--- src/rtl/clock_step_ctrl_pkg.sv ---
// Shared definitions for the CPU clock step controller.
// Contents: FSM state encoding and the default debounce length for a 50 MHz clk.
package clock_step_ctrl_pkg;

    // Operating modes of the clock controller.
    typedef enum logic [1:0] {
        ST_AUTO   = 2'd0,
        ST_MANUAL = 2'd1,
        ST_HALTED = 2'd2
    } state_t;

    // 20 ms at 50 MHz.
    localparam int DEFAULT_DEBOUNCE_CYCLES = 1000000;

    // True when a registered level has just gone from 0 to 1.
    function automatic logic rising(input logic cur, input logic prev);
        return cur & ~prev;
    endfunction

endpackage

--- src/rtl/clock_step_ctrl_if.sv ---
// Handshake bundle between the clock controller and its surroundings.
// Signals:
//   clk_cpu_in  - slow square wave from the divider
//   btn_step    - manual step push-button (raw, bouncy)
//   sw_manual   - run/step switch (raw, bouncy), 1 = manual
//   hlt         - CPU halt line
//   cpu_tick    - one-cycle clock-enable pulse
//   cpu_clk_out - level view of the selected clock for the LED
//   mode_manual - current debounced mode
//   halted      - high once halted
// Modports: master drives the inputs of the controller, slave is the controller.
interface clock_step_ctrl_if;
    logic clk_cpu_in;
    logic btn_step;
    logic sw_manual;
    logic hlt;
    logic cpu_tick;
    logic cpu_clk_out;
    logic mode_manual;
    logic halted;

    modport master (
        output clk_cpu_in, btn_step, sw_manual, hlt,
        input  cpu_tick, cpu_clk_out, mode_manual, halted
    );

    modport slave (
        input  clk_cpu_in, btn_step, sw_manual, hlt,
        output cpu_tick, cpu_clk_out, mode_manual, halted
    );
endinterface

--- src/rtl/clock_step_ctrl_debounce.sv ---
// Two-flop synchroniser followed by a counting debouncer.
// Ports:
//   clk, reset_n - system clock, asynchronous active-low reset
//   din          - raw asynchronous input
//   dout         - registered debounced level
// The debounced level flips only after DEBOUNCE_CYCLES consecutive cycles of
// disagreement between the synchronised input and the current debounced level.
module clock_step_ctrl_debounce #(
    parameter int DEBOUNCE_CYCLES = 1000000,
    parameter int CNT_W           = 32
) (
    input  logic clk,
    input  logic reset_n,
    input  logic din,
    output logic dout
);

    logic             sync1_r;
    logic             sync2_r;
    logic [CNT_W-1:0] cnt_r;
    logic             state_r;

    // Synchronise the raw input into the clk domain.
    always_ff @(posedge clk or negedge reset_n) begin
        if (!reset_n) begin
            sync1_r <= 1'b0;
            sync2_r <= 1'b0;
        end else begin
            sync1_r <= din;
            sync2_r <= sync1_r;
        end
    end

    // Count consecutive disagreement cycles; flip on the last one.
    always_ff @(posedge clk or negedge reset_n) begin
        if (!reset_n) begin
            cnt_r   <= {CNT_W{1'b0}};
            state_r <= 1'b0;
        end else if (sync2_r == state_r) begin
            cnt_r <= {CNT_W{1'b0}};
        end else if (cnt_r == CNT_W'(DEBOUNCE_CYCLES - 1)) begin
            // This is the DEBOUNCE_CYCLES-th disagreeing edge.
            cnt_r   <= {CNT_W{1'b0}};
            state_r <= ~state_r;
        end else begin
            cnt_r <= cnt_r + {{(CNT_W-1){1'b0}}, 1'b1};
        end
    end

    assign dout = state_r;

endmodule

--- src/rtl/clock_step_ctrl.sv ---
// CPU clock consumer: selects between the divider square wave (auto) and the
// debounced step button (manual), honours the sticky HLT line, and emits a
// one-cycle clock-enable pulse per selected rising edge.
// Ports:
//   clk, reset_n - 50 MHz system clock, asynchronous active-low reset
//   bus          - slave side of clock_step_ctrl_if (inputs and all outputs)
// All outputs are registered.
module clock_step_ctrl
    import clock_step_ctrl_pkg::*;
#(
    parameter int DEBOUNCE_CYCLES = DEFAULT_DEBOUNCE_CYCLES,
    parameter int CNT_W           = 32
) (
    input  logic              clk,
    input  logic              reset_n,
    clock_step_ctrl_if.slave  bus
);

    state_t state_r;
    logic   cpu_in_r;
    logic   cpu_in_prev_r;
    logic   btn_prev_r;
    logic   btn_db_s;
    logic   sw_db_s;
    logic   cpu_rise_s;
    logic   btn_rise_s;

    clock_step_ctrl_debounce #(
        .DEBOUNCE_CYCLES (DEBOUNCE_CYCLES),
        .CNT_W           (CNT_W)
    ) u_db_btn (
        .clk     (clk),
        .reset_n (reset_n),
        .din     (bus.btn_step),
        .dout    (btn_db_s)
    );

    clock_step_ctrl_debounce #(
        .DEBOUNCE_CYCLES (DEBOUNCE_CYCLES),
        .CNT_W           (CNT_W)
    ) u_db_sw (
        .clk     (clk),
        .reset_n (reset_n),
        .din     (bus.sw_manual),
        .dout    (sw_db_s)
    );

    // Register the divider clock and keep previous values of both sources
    // every cycle, so switching modes never sees a stale level as an edge.
    always_ff @(posedge clk or negedge reset_n) begin
        if (!reset_n) begin
            cpu_in_r      <= 1'b0;
            cpu_in_prev_r <= 1'b0;
            btn_prev_r    <= 1'b0;
        end else begin
            cpu_in_r      <= bus.clk_cpu_in;
            cpu_in_prev_r <= cpu_in_r;
            btn_prev_r    <= btn_db_s;
        end
    end

    assign cpu_rise_s = rising(cpu_in_r, cpu_in_prev_r);
    assign btn_rise_s = rising(btn_db_s, btn_prev_r);

    // Mode FSM with registered tick, LED level, mode and halt outputs.
    // Halt has priority over a mode change, which has priority over a tick;
    // an edge coinciding with either is dropped.
    always_ff @(posedge clk or negedge reset_n) begin
        if (!reset_n) begin
            state_r         <= ST_AUTO;
            bus.cpu_tick    <= 1'b0;
            bus.cpu_clk_out <= 1'b0;
            bus.mode_manual <= 1'b0;
            bus.halted      <= 1'b0;
        end else begin
            case (state_r)
                ST_AUTO: begin
                    if (bus.hlt) begin
                        state_r         <= ST_HALTED;
                        bus.cpu_tick    <= 1'b0;
                        bus.cpu_clk_out <= 1'b0;
                        bus.halted      <= 1'b1;
                    end else if (sw_db_s) begin
                        state_r         <= ST_MANUAL;
                        bus.cpu_tick    <= 1'b0;
                        bus.cpu_clk_out <= btn_db_s;
                        bus.mode_manual <= 1'b1;
                    end else begin
                        bus.cpu_tick    <= cpu_rise_s;
                        bus.cpu_clk_out <= cpu_in_r;
                    end
                end
                ST_MANUAL: begin
                    if (bus.hlt) begin
                        state_r         <= ST_HALTED;
                        bus.cpu_tick    <= 1'b0;
                        bus.cpu_clk_out <= 1'b0;
                        bus.halted      <= 1'b1;
                    end else if (!sw_db_s) begin
                        state_r         <= ST_AUTO;
                        bus.cpu_tick    <= 1'b0;
                        bus.cpu_clk_out <= cpu_in_r;
                        bus.mode_manual <= 1'b0;
                    end else begin
                        bus.cpu_tick    <= btn_rise_s;
                        bus.cpu_clk_out <= btn_db_s;
                    end
                end
                ST_HALTED: begin
                    // Sticky until reset; mode_manual keeps its last value.
                    bus.cpu_tick    <= 1'b0;
                    bus.cpu_clk_out <= 1'b0;
                    bus.halted      <= 1'b1;
                end
                default: begin
                    // Unreachable encoding: stop the CPU rather than run it.
                    state_r         <= ST_HALTED;
                    bus.cpu_tick    <= 1'b0;
                    bus.cpu_clk_out <= 1'b0;
                    bus.halted      <= 1'b1;
                end
            endcase
        end
    end

endmodule

--- src/flat_wrapper.sv ---
// flat-port wrapper written by rule: the top's interface ports become plain ports
module clock_step_ctrl_flat import clock_step_ctrl_pkg::*;
#(
    parameter int DEBOUNCE_CYCLES = DEFAULT_DEBOUNCE_CYCLES,
    parameter int CNT_W           = 32
)
  (clk, reset_n, bus_clk_cpu_in, bus_btn_step, bus_sw_manual, bus_hlt, bus_cpu_tick, bus_cpu_clk_out, bus_mode_manual, bus_halted);
  clock_step_ctrl_if bus_i ();
  input  logic clk;
  input  logic reset_n;
  input wire logic [$bits(bus_i.clk_cpu_in)-1:0] bus_clk_cpu_in;
  input wire logic [$bits(bus_i.btn_step)-1:0] bus_btn_step;
  input wire logic [$bits(bus_i.sw_manual)-1:0] bus_sw_manual;
  input wire logic [$bits(bus_i.hlt)-1:0] bus_hlt;
  output wire logic [$bits(bus_i.cpu_tick)-1:0] bus_cpu_tick;
  output wire logic [$bits(bus_i.cpu_clk_out)-1:0] bus_cpu_clk_out;
  output wire logic [$bits(bus_i.mode_manual)-1:0] bus_mode_manual;
  output wire logic [$bits(bus_i.halted)-1:0] bus_halted;
  assign bus_i.clk_cpu_in = bus_clk_cpu_in;
  assign bus_i.btn_step = bus_btn_step;
  assign bus_i.sw_manual = bus_sw_manual;
  assign bus_i.hlt = bus_hlt;
  assign bus_cpu_tick = bus_i.cpu_tick;
  assign bus_cpu_clk_out = bus_i.cpu_clk_out;
  assign bus_mode_manual = bus_i.mode_manual;
  assign bus_halted = bus_i.halted;
  clock_step_ctrl #(.DEBOUNCE_CYCLES(DEBOUNCE_CYCLES), .CNT_W(CNT_W)) u_core (.clk(clk), .reset_n(reset_n), .bus(bus_i));
endmodule
--- config.mk ---
export PLATFORM = ihp-sg13g2
export DESIGN_NAME = clock_step_ctrl_flat
export DESIGN_NICKNAME = d
export VERILOG_FILES = /design/src/rtl/clock_step_ctrl_pkg.sv /design/src/rtl/clock_step_ctrl_if.sv /design/src/rtl/clock_step_ctrl_debounce.sv /design/src/rtl/clock_step_ctrl.sv /design/src/flat_wrapper.sv
export SDC_FILE = /design/constraint.sdc
export NUM_CORES = 1
export LEC_CHECK = 0
export BUFFER_PORTS_ARGS = -buffer_cell sg13g2_buf_2
export CORE_MARGIN = 22
export CORE_UTILIZATION = 45
export CTS_BUF_LIST = sg13g2_buf_4
export CTS_CLUSTER_DIAMETER = 100
export CTS_CLUSTER_SIZE = 8
export DETAILED_ROUTE_END_ITERATION = 16
export GPL_ROUTABILITY_DRIVEN = 0
export PLACE_DENSITY = 0.7
export REMOVE_ABC_BUFFERS = 1
export SLEW_MARGIN = 40
export SYNTH_ARGS = -nofsm -noshare
export SYNTH_HDL_FRONTEND = slang
export SYNTH_SLANG_ARGS = --single-unit
--- constraint.sdc ---
create_clock -name clk -period 2 [get_ports clk]
set_input_delay 0.2 -clock clk [delete_from_list [all_inputs] [get_ports clk]]
set_output_delay 0.2 -clock clk [all_outputs]
set_load 0.01 [all_outputs]
==> results of run 1 <==
cell usage in the layout, fill, tap and decap left out, drive strengths merged:
cell | netlist | final
or3 | 3 | 3
xor2 | 38 | 38
nand2b | 2 | 2
a21oi | 5 | 5
nor2 | 69 | 69
nand4 | 26 | 26
dlygate4sd3 | 0 | 3
dfrbpq | 79 | 79
or4 | 3 | 3
nor2b | 2 | 2
and2 | 3 | 3
nor4 | 16 | 16
nand3b | 1 | 1
nor3 | 6 | 6
a21o | 2 | 2
and4 | 7 | 7
nand2 | 23 | 23
and3 | 8 | 8
buf | 11 | 49
xnor2 | 23 | 23
nand3 | 24 | 24
o21ai | 3 | 3
mux2 | 2 | 2
inv | 7 | 8
tightest hold or removal path, cell delays in order:
cell and delay (ns):
buf_2 0.05, nor2_1 0.04, nand2b_1 0.04
how the worst min path moves through the flow:
stage	end	depth (start not counted)	start	slack [ns]
finish	u_core.bus.halted	3	bus_hlt	0.11
floorplan	u_core.u_db_btn.sync2_r	0	u_core.u_db_btn.sync1_r	0.18
CTS	u_core.u_db_sw.sync1_r	1	bus_sw_manual	0.002
global route	u_core.bus.halted	3	bus_hlt	0.1
global placement	u_core.u_db_sw.sync2_r	0	u_core.u_db_sw.sync1_r	0.18
detailed placement	u_core.u_db_btn.sync2_r	0	u_core.u_db_btn.sync1_r	0.18
flip-flops by register name, indices dropped and copies added (netlist names):
signal	flops
u_core.u_db_btn.cnt_r	32
u_core.u_db_sw.cnt_r	32
u_core.state_r	2
u_core.btn_prev_r	1
u_core.bus.cpu_clk_out	1
u_core.bus.cpu_tick	1
u_core.bus.halted	1
u_core.bus.mode_manual	1
u_core.cpu_in_prev_r	1
u_core.cpu_in_r	1
u_core.u_db_btn.dout	1
u_core.u_db_btn.sync1_r	1
u_core.u_db_btn.sync2_r	1
u_core.u_db_sw.dout	1
u_core.u_db_sw.sync1_r	1
u_core.u_db_sw.sync2_r	1
layer usage:
| metal | up-vias | GRT usage [%] |
|---|---|---|
| Metal1 | 1400 | - |
| Metal2 | 1184 | 11.8 |
| Metal3 | 17 | 7.78 |
| Metal4 | 0 | 0 |
| Metal5 | - | 0 |
cell families (layout without fill, tap and decap cells):
kind of cell | Yosys count | after routing | share of synthesized area (%)
xor gates and xnor gates | 61 | 61 | 13.0
and+or+nand+nor | 193 | 193 | 26.2
muxes | 2 | 2 | 0.532
buffers and inverters | 18 | 60 | 2.15
AOI/OAI and AO/OA | 10 | 10 | 1.44
DFF | 79 | 79 | 56.7
final cells by class:
class	instances	share of cell area [%]
multi-input cells	266	38.6
repair buffers	35	4.10
inverters	7	0.524
clock inverters	1	0.0749
clock buffers	17	3.40
flip-flops and latches	79	53.3
per-stage QoR:
stage          util (%)  instance area [µm²]
2_1_floorplan         -                 6720
3_3_place_gp       46.9                 6960
3_5_place_dp       46.9                 6960
4_1_cts            48.8                 7250
5_1_grt            48.9                 7260
6_report           48.9                 7260
report_power, final:
part           internal, mW  total (mW)  switching [mW]
sequential             2.14        2.15         0.00855
combinational        0.0178      0.0554          0.0375
clock                 0.310       0.640           0.329
total                  2.47        2.84           0.375
cell usage after synthesis (5+ instances only):
library cell / number
nor3_1: 5
dfrbpq_1: 79
nor2_1: 69
a21oi_1: 5
and4_1: 7
nand3_1: 24
nand2_1: 23
nor4_1: 14
nand4_1: 26
inv_1: 7
xnor2_1: 23
and3_1: 8
xor2_1: 38
buf_1: 6
repair_timing:
item	4_1_cts	5_1_grt
hold buffers	2	1
setup endpoints to repair	0	0
hold endpoints to repair	2	1
gates resized for setup	0	0
==> metrics.csv, run 1 <==
stage,metric,value,unit
clock_network,Clock Path Buffers,2,
worst_setup_path,critical path's slowest cell,or4_1,
sta,"Slew Viols, Final",0,
sta,max-fanout violation count,1,
worst_setup_path,worst-path fanout max,8,
global_routing,first-pass GRT wire length,15.8,mm
clock_network,CTS tree,built,
sta,final period utilization,73.0,%
drt,drt total wl,9.03,mm
worst_setup_path,origin of the critical flop-to-flop path,u_core.u_db_btn.cnt_r[1],
worst_setup_path,FF-to-FF path depth,6,
worst_setup_path,Critical Path End,u_core.u_db_btn.cnt_r[22],
global_routing,GR Overflow Total,0,
synth,Gate Count Post-Synth,363,
drt,DRC Markers,0,
worst_setup_path,Worst path depth,6,
layout,Antenna diodes,0,
floorplan,# Taps,0,
sta,fin crit period,1.46,ns
power_and_ir_drop,VDD IR max,9.22,mV
drt,top sig layer,Metal4,
worst_setup_path,Worst setup EP type,flop,
sta,final hold slack,0.112,ns
power_and_ir_drop,Pwr Total,2.84,mW
drt,DR pass1 iterations,4,
worst_setup_path,worst flop-to-flop path endpoint,u_core.u_db_btn.cnt_r[22],
drt,Detail Route Metal4 WL,82,µm
synth,Syn. warnings,1,
layout,Layout Nets,412,
worst_setup_path,Crit path buffers/inverters,1,
worst_setup_path,crit-path leading delay family,simple AND/OR/NAND/NOR gates,
drt,initial drt markers,82,
clock_network,Root Driver,buf_4,
layout,synthesis-to-finish area growth,6.46,%
floorplan,Die Span X,167,µm
sta,TNS Setup,0,ns
layout,Sequential Area,0.00387,mm²
drt,Vias/cell,6.42,
synth,Syn Area/Cell,18.8,µm²
synth,top cell type's share of synthesized area,56.7,%
synth,"Top FF cell, synth",dfrbpq_1,
worst_setup_path,CP Class,flop to flop,
flow_run,total of max-cap violations,0,
drt,wire per inst,22.3,µm
sta,RSZ-0062 raised after global routing,no,
synth,Yosys reg bits,79,
synth,largest area contributor in the netlist,dfrbpq_1,
layout,share of cells above drive strength 1,7.16,%
worst_hold_path,worst min path class,input port to flop,
clock_network,clk sinks,79,
placement,input/output buffers,9,
layout,non-filler instance count after layout,405,
floorplan,Die H,167,µm
outcome,outcome,finished with violations,
worst_setup_path,type of origin of the critical path,flop,
sta,clk_skew,0.00680,ns
synth,count of cell types in the netlist,28,
floorplan,starting density of the core,45.9,%
global_routing,vias in the first global route,2719,
worst_setup_path,"Req. time, crit path",2.17,ns
worst_setup_path,crit path cell chain,"nand4_1, or4_1, buf_1, nor4_1, xnor2_1, nor2_1",
sta,Final WS setup,0.540,ns
global_routing,largest net degree at the start of global routing,17,
layout,FILL cells,834,
floorplan,row count,32,
global_routing,GRT Total Usage,4.78,%
worst_setup_path,Arrival @ worst endpoint,1.63,ns
drt,Via Count,2601,
drt,remaining antenna violation count,0,
power_and_ir_drop,Lkg Pwr,505,nW
drt,Metal2 wire length,4.82,mm
synth,Mapped Area,0.00682,mm²
sta,Fin. Hold Viols,0,
clock_network,"Clk Latency, worst-skew pair",0.29,ns
clock_network,CTS buffer count,17,
sta,setup violators final,0,
worst_setup_path,crit path from,u_core.u_db_btn.cnt_r[1],
global_routing,initial antenna violation count,0,
floorplan,Top Ports,10,
layout,area taken by multi-input logic gates,0.00281,mm²
synth,synth top area cells,"dfrbpq_1, xor2_1, nor2_1, xnor2_1, nand4_1",
clock_network,CTS H-tree lvls,4,
floorplan,CORE AREA,0.0149,mm²
outcome,failing checks,max-fanout violations,
sta,Fmax,0.685,GHz
sta,relative slew slack,84.4,%
floorplan,die footprint,0.0279,mm²
clock_network,postcts setup bufs,0,
worst_setup_path,CP max stage delay,0.30,ns
sta,worst-margin pin slew,0.392,ns
synth,post-synthesis sequential area ratio,56.7,%
clock_network,"Reg clk slew, reported paths",0.04,ns
drt,routed wl Metal3,4.13,mm
placement,"worst slack, placed",0.572,ns
worst_setup_path,r2r setup slk,0.54,ns
placement,"number of placed instances, taps included",384,
power_and_ir_drop,Pwr per Cell Area,391,mW/mm²
placement,DP HPWL,6.49,mm
No activity file was read; power rests on OpenSTA's default activity.
==> run 2, diff against run 1 <==
clock period = 1.45 ns   (was 2 ns; I/O delays follow)
==> run 2 against run 1 <==
  * The run still ends with max-fanout violations unresolved
  * Design area up 1.4%
  * Non-clock buffer count up 12
  * Clock power up 39%
  * Sequential cell count unchanged
  * Worst setup slack worse by 0.40 ns
  * Clock skew about the same
  * Sequential share of layout area down 0.73 points
  * Count of clock-buffer cells in the layout unchanged
  * Worst hold slack worse by 0.048 ns
  * Critical path type unchanged
  * Largest power group unchanged
  * Highest routed layer unchanged
==> metrics.csv, run 2 (synthesis results as in run 1) <==
stage,metric,value,unit
sta,relative slew slack,86.2,%
global_routing,vias in the first global route,2816,
worst_setup_path,type of origin of the critical path,flop,
power_and_ir_drop,switching share of total power,13.3,%
layout,share of cells above drive strength 1,8.87,%
flow_run,total of max-cap violations,0,
drt,DRC Markers,0,
drt,wire per inst,22.2,µm
worst_hold_path,worst min path class,input port to flop,
clock_network,post_cts resized,0,
worst_hold_path,WHS Path Cells,3,
sta,TNS Setup,0,ns
placement,input/output buffers,9,
drt,initial drt markers,108,
drt,Vias/cell,6.33,
sta,fin crit period,1.31,ns
layout,Antenna diodes,0,
drt,routed wl Metal3,4.33,mm
worst_setup_path,Arrival @ worst endpoint,1.47,ns
floorplan,row count,32,
power_and_ir_drop,Clock Power Share,22.6,%
floorplan,# Taps,0,
sta,Fin. Hold Viols,0,
power_and_ir_drop,Pwr per Cell Area,533,mW/mm²
sta,final period utilization,90.5,%
clock_network,CTS tree,built,
power_and_ir_drop,Switching Power,0.523,mW
worst_setup_path,worst-path fanout max,7,
drt,Detail Route Metal4 WL,143,µm
worst_setup_path,r2r setup slk,0.14,ns
sta,setup violators final,0,
worst_setup_path,Worst setup EP type,flop,
clock_network,CTS buffer count,17,
global_routing,initial antenna violation count,0,
layout,leading registers by flop count,"u_core.u_db_btn.cnt_r (32), u_core.u_db_sw.cnt_r (32), u_core.state_r (2)",
layout,synthesis-to-finish area growth,7.95,%
sta,max-fanout violation count,1,
outcome,failing checks,max-fanout violations,
drt,Metal2 wire length,4.80,mm
sta,clk_skew,0.00694,ns
sta,final hold slack,0.0639,ns
drt,drt total wl,9.26,mm
clock_network,Root Driver,buf_4,
floorplan,Die H,167,µm
layout,Layout Nets,424,
drt,remaining antenna violation count,0,
floorplan,CORE AREA,0.0149,mm²
sta,"Slew Viols, Final",0,
sta,RSZ-0062 raised after global routing,no,
global_routing,largest net degree at the start of global routing,17,
global_routing,GRT Total Usage,4.79,%
global_routing,first-pass GRT wire length,15.9,mm
worst_setup_path,CP Class,flop to flop,
floorplan,Die Span X,167,µm
power_and_ir_drop,VDD IR max,8.69,mV
clock_network,"Reg clk slew, reported paths",0.04,ns
clock_network,CTS H-tree lvls,4,
sta,worst-margin pin slew,0.346,ns
floorplan,die footprint,0.0279,mm²
worst_setup_path,"Req. time, crit path",1.60,ns
power_and_ir_drop,Lkg Pwr,504,nW
clock_network,Clock Path Buffers,2,
outcome,outcome,finished with violations,
power_and_ir_drop,Pwr Total,3.93,mW
floorplan,starting density of the core,45.9,%
drt,Via Count,2640,
drt,DR pass1 iterations,4,
power_and_ir_drop,Seq pwr share,75.4,%
power_and_ir_drop,Combinational Power Share,2.0,%
layout,"most common cell after layout, fill and taps aside",dfrbpq_1,
placement,DP HPWL,6.83,mm
global_routing,GR Overflow Total,0,
worst_setup_path,FF-to-FF path depth,5,
clock_network,clk sinks,79,
power_and_ir_drop,internal power,3.40,mW
sta,Fmax,0.762,GHz
layout,most frequent cells in the layout,"dfrbpq_1, nor2_1, xor2_1",
clock_network,"Clk Latency, worst-skew pair",0.28,ns
floorplan,Top Ports,10,
==> run 2: worst paths after layout <==
check / to / from
worst max-delay path: u_core.u_db_sw.cnt_r[22] / u_core.u_db_sw.cnt_r[11]
max in group asynchronous: u_core.u_db_btn.cnt_r[25] / reset_n
worst min register to register: u_core.u_db_btn.sync2_r / u_core.u_db_btn.sync1_r
worst max register to register: u_core.u_db_sw.cnt_r[22] / u_core.u_db_sw.cnt_r[11]
worst min-delay path: u_core.bus.halted / bus_hlt
min in group asynchronous: u_core.u_db_btn.sync1_r / reset_n
==> run 2: stage by stage <==
stage	util, %	area, µm²	worst slack, ns	instances
finish	49.6	7370	0.138	417
detailed placement	47.4	7050	0.105	394
global route	49.6	7370	0.0296	417
CTS	49.5	7350	0.0887	415
floorplan	-	6720	0.0937	352
global placement	47.4	7040	0.126	393
==> run 2: cell type report <==
| type | count | area, µm² |
|---|---|---|
| Clock inverter | 1 | 5.44 |
| Clock buffer | 17 | 247 |
| Sequential cell | 79 | 3870 |
| Inverter | 7 | 38.1 |
| Timing Repair Buffer | 47 | 399 |
| Fill cell | 808 | 7500 |
| Multi-Input combinational cell | 266 | 2810 |
==> run 2: worst max-delay path, stage by stage (launching register included) <==
cell	delay (ns)
dfrbpq_1	0.23
nand4_1	0.25
nor3_2	0.26
nand3_1	0.21
or3_1	0.17
a21oi_1	0.07
==> run 2: power by group through the flow <==
stage / clock network (mW) / registers, mW / logic, mW
after floorplan: 0 / 2.99 / 0.0233
after global placement: 0 / 3.00 / 0.0742
after detailed placement: 0 / 3.00 / 0.0771
after CTS: 0.918 / 2.96 / 0.0824
after global routing: 0.997 / 2.96 / 0.0896
final: 0.888 / 2.96 / 0.0792
==> run 2: what timing repair did <==
item / 4_1_cts / 5_1_grt
hold endpoints to repair: 3 / 0
endpoints found under the setup margin: 0 / 3
setup buffers: 0 / 2
hold buffers: 3 / 0
==> run 2: metal layers <==
layer   global-route usage, %  part of all wire [%]  vias up
Metal1                      -                     -     1429
Metal5                      0                     0        -
Metal2                   11.3                    52     1175
Metal4                      0                   1.5        0
Metal3                   8.17                    47       36
==> run 3, diff against run 2 <==
ABC_AREA = 1   (was not set)
MAX_ROUTING_LAYER = Metal4   (was not set)
==> run 3 against run 2 <==
  * The run ends with max-fanout violations, negative setup slack unresolved
  * Sequential share of layout area decreased by 3.1 points
  * Global-route usage is 3.1 points higher
  * Count of clock-buffer cells in the layout unchanged
  * Register-to-register slack got worse by 0.64 ns
  * Sequential power about the same
  * Design area rose by 6.6%
  * Synthesized cell count rose by 5.2%
  * Critical path depth rose by 9
  * Clock skew fell by 0.0011 ns
  * First-iteration DRC count fell by 17%
  * Non-clock buffer count is 74 higher
  * Maximum frequency shrank 33%
  * Critical path type unchanged
  * Critical endpoint is now u_core.u_db_btn.cnt_r[31]
  * Largest cell class unchanged
==> metrics.csv, run 3 <==
stage,metric,value,unit
layout,area taken by multi-input logic gates,0.00238,mm²
worst_setup_path,Worst setup EP type,flop,
sta,RSZ-0062 raised after global routing,yes,
global_routing,largest net degree at the start of global routing,17,
layout,synthesis-to-finish area growth,23.0,%
placement,placed inst area,0.00705,mm²
worst_hold_path,worst min path class,input port to async pin,
layout,Antenna diodes,0,
synth,synth cell count leaders,"dfrbpq_1, nor2_1, inv_1, nor3_1, nand2_1",
sta,Fmax,0.513,GHz
flow_run,total of max-cap violations,0,
power_and_ir_drop,Pwr per Cell Area,501,mW/mm²
drt,wire per inst,19.8,µm
synth,XOR/XNOR share of the synthesized area,0.455,%
sta,Fin. Hold Viols,0,
global_routing,vias in the first global route,3018,
outcome,outcome,finished with violations,
synth,post-synthesis mux area share,0.569,%
sta,final period utilization,134,%
synth,largest area contributor in the netlist,dfrbpq_1,
layout,Sequential Area,0.00388,mm²
global_routing,GR Overflow Total,0,
drt,initial drt markers,90,
power_and_ir_drop,Pwr Total,3.93,mW
power_and_ir_drop,VDD IR max,8.29,mV
clock_network,"Reg clk slew, reported paths",0.04,ns
synth,post-synthesis simple-gate area fraction,31.4,%
worst_setup_path,worst-path fanout max,4,
worst_setup_path,type of origin of the critical path,flop,
synth,"Top FF cell, synth",dfrbpq_1,
synth,compound-cell area share of the yosys netlist,1.42,%
drt,DR pass1 iterations,4,
sta,"Slew Viols, Final",0,
layout,Layout Nets,524,
synth,most common cell in the netlist,dfrbpq_1,
floorplan,# Taps,0,
clock_network,Clock Path Buffers,2,
worst_setup_path,Arrival @ worst endpoint,2.11,ns
drt,DRC Markers,0,
layout,"most common cell after layout, fill and taps aside",buf_1,
worst_setup_path,"Req. time, crit path",1.61,ns
clock_network,"Clk Latency, worst-skew pair",0.28,ns
floorplan,die footprint,0.0266,mm²
synth,Mapped Area,0.00638,mm²
synth,synth top area cells,"dfrbpq_1, nor2_1, nor3_1, inv_1, nand2_1",
global_routing,initial antenna violation count,0,
sta,clk_skew,0.00587,ns
clock_network,CTS H-tree lvls,4,
clock_network,CTS tree,built,
outcome,failing checks,"max-fanout violations, negative setup slack",
sta,Final WS setup,-0.500,ns
layout,leading registers by flop count,"u_core.u_db_btn.cnt_r (32), u_core.u_db_sw.cnt_r (32), u_core.state_r (2)",
synth,Syn Area/Cell,16.7,µm²
placement,DP HPWL,7.02,mm
global_routing,first-pass GRT wire length,17.4,mm
sta,relative slew slack,88.3,%
floorplan,Top Ports,10,
floorplan,Die H,163,µm
clock_network,Root Driver,buf_4,
layout,FILL cells,755,
drt,remaining antenna violation count,0,
synth,Gate Count Post-Synth,382,
drt,drt total wl,10.2,mm
layout,most frequent cells in the layout,"buf_1, dfrbpq_1, nor2_1",
sta,worst-margin pin slew,0.293,ns
placement,input/output buffers,9,
synth,count of cell types in the netlist,22,
global_routing,GRT Total Usage,7.87,%
synth,largest family of logic cells by synthesized area,simple AND/OR/NAND/NOR gates,
clock_network,CTS buffer count,17,
floorplan,Die Span X,163,µm
floorplan,CORE AREA,0.0139,mm²
layout,post-route cell area,0.00785,mm²
synth,post-synthesis sequential area ratio,60.7,%
drt,Vias/cell,5.71,
clock_network,clk sinks,79,
floorplan,starting density of the core,45.9,%
synth,Syn. warnings,1,
sta,max-fanout violation count,1,
synth,Yosys reg bits,79,
sta,setup violators final,35,
layout,share of cells above drive strength 1,23.4,%
sta,fin crit period,1.95,ns
synth,top cell type's share of synthesized area,60.7,%
worst_setup_path,CP Class,flop to flop,
floorplan,row count,31,
sta,final hold slack,0.0980,ns
power_and_ir_drop,Lkg Pwr,411,nW
drt,Via Count,2951,
-- run 3: cell types whose count changed after synthesis, moves of 15 or more --
cell     previous run  this run
inv_1               7        59
nor3_1              5        57
nand3_1            24         6
xnor2_1            23         0
nand4_1            26        11
xor2_1             38         2
-- run 3: path summary, 6_finish.rpt --
path	from	end	slack (ns)	cells past startpoint
hold reg to reg	u_core.u_db_sw.sync1_r	u_core.u_db_sw.sync2_r	0.20	0
min in group clk	bus_hlt	u_core.bus.halted	0.11	3
setup reg to reg	u_core.u_db_btn.cnt_r[1]	u_core.u_db_btn.cnt_r[31]	-0.50	14
hold / removal	reset_n	u_core.u_db_btn.cnt_r[26]	0.1	1
setup / recovery	u_core.u_db_btn.cnt_r[1]	u_core.u_db_btn.cnt_r[31]	-0.50	14
max in group asynchronous	reset_n	u_core.u_db_sw.cnt_r[3]	0.90	3
-- run 3: worst max-delay path, stage by stage (launching register included) --
cell	delay, ns
dfrbpq_2	0.19
nand2_2	0.06
nor3_2	0.08
nand4_1	0.17
nor3_2	0.14
nand4_1	0.18
nor3_2	0.11
nand4_1	0.17
nor3_2	0.13
nand4_1	0.14
buf_1	0.11
nor3_2	0.13
nand2_2	0.07
nand2b_1	0.04
nor2b_1	0.09
-- run 3: layer usage --
layer   part of all wire (%)  wire (µm)  track usage (%)
Metal4                   4.4        453            0.104
Metal2                    58       5920             15.6
Metal3                    38       3860             7.91
Metal5                     0          0                -
-- run 3: where the power goes --
| group | internal (mW) | switching (mW) |
|---|---|---|
| clock network | 0.428 | 0.452 |
| registers | 2.95 | 0.00673 |
| logic | 0.0309 | 0.0618 |
| total | 3.41 | 0.520 |
-- run 3: area by class of cell --
type	count	share of cell area (%)
Multi-Input combinational cell	240	30.3
Clock buffer	17	3.14
Sequential cell	79	49.4
Clock inverter	1	0.0693
Timing Repair Buffer	121	12.6
Inverter	59	4.48
-- run 3: repair_timing --
action	in CTS	in global routing
gates resized for setup	32	55
setup buffers	46	15
endpoints found under the hold margin	3	0
endpoints found under the setup margin	33	44
pin swaps	6	21
hold buffers	3	0
-- run 3: cells by family (layout without fill, tap and decap cells) --
group / count (synthesis) / count (layout)
xor gates and xnor gates: 2 / 2
buffers and inverters: 63 / 198
AOI/OAI and AO/OA: 10 / 10
muxes: 2 / 2
and+or+nand+nor: 226 / 226
DFF: 79 / 79
-- run 3: stage by stage --
stage / setup slack (ns) / std cells / util, % / TNS (ns)
after floorplan: -0.547 / 378 / - / -8.88
after global placement: -0.419 / 472 / 50.8 / -6.49
after detailed placement: -0.460 / 472 / 50.8 / -8.11
after CTS: -0.467 / 536 / 56.0 / -11.36
after global routing: -0.684 / 517 / 56.5 / -15.44
final: -0.500 / 517 / 56.5 / -10.07
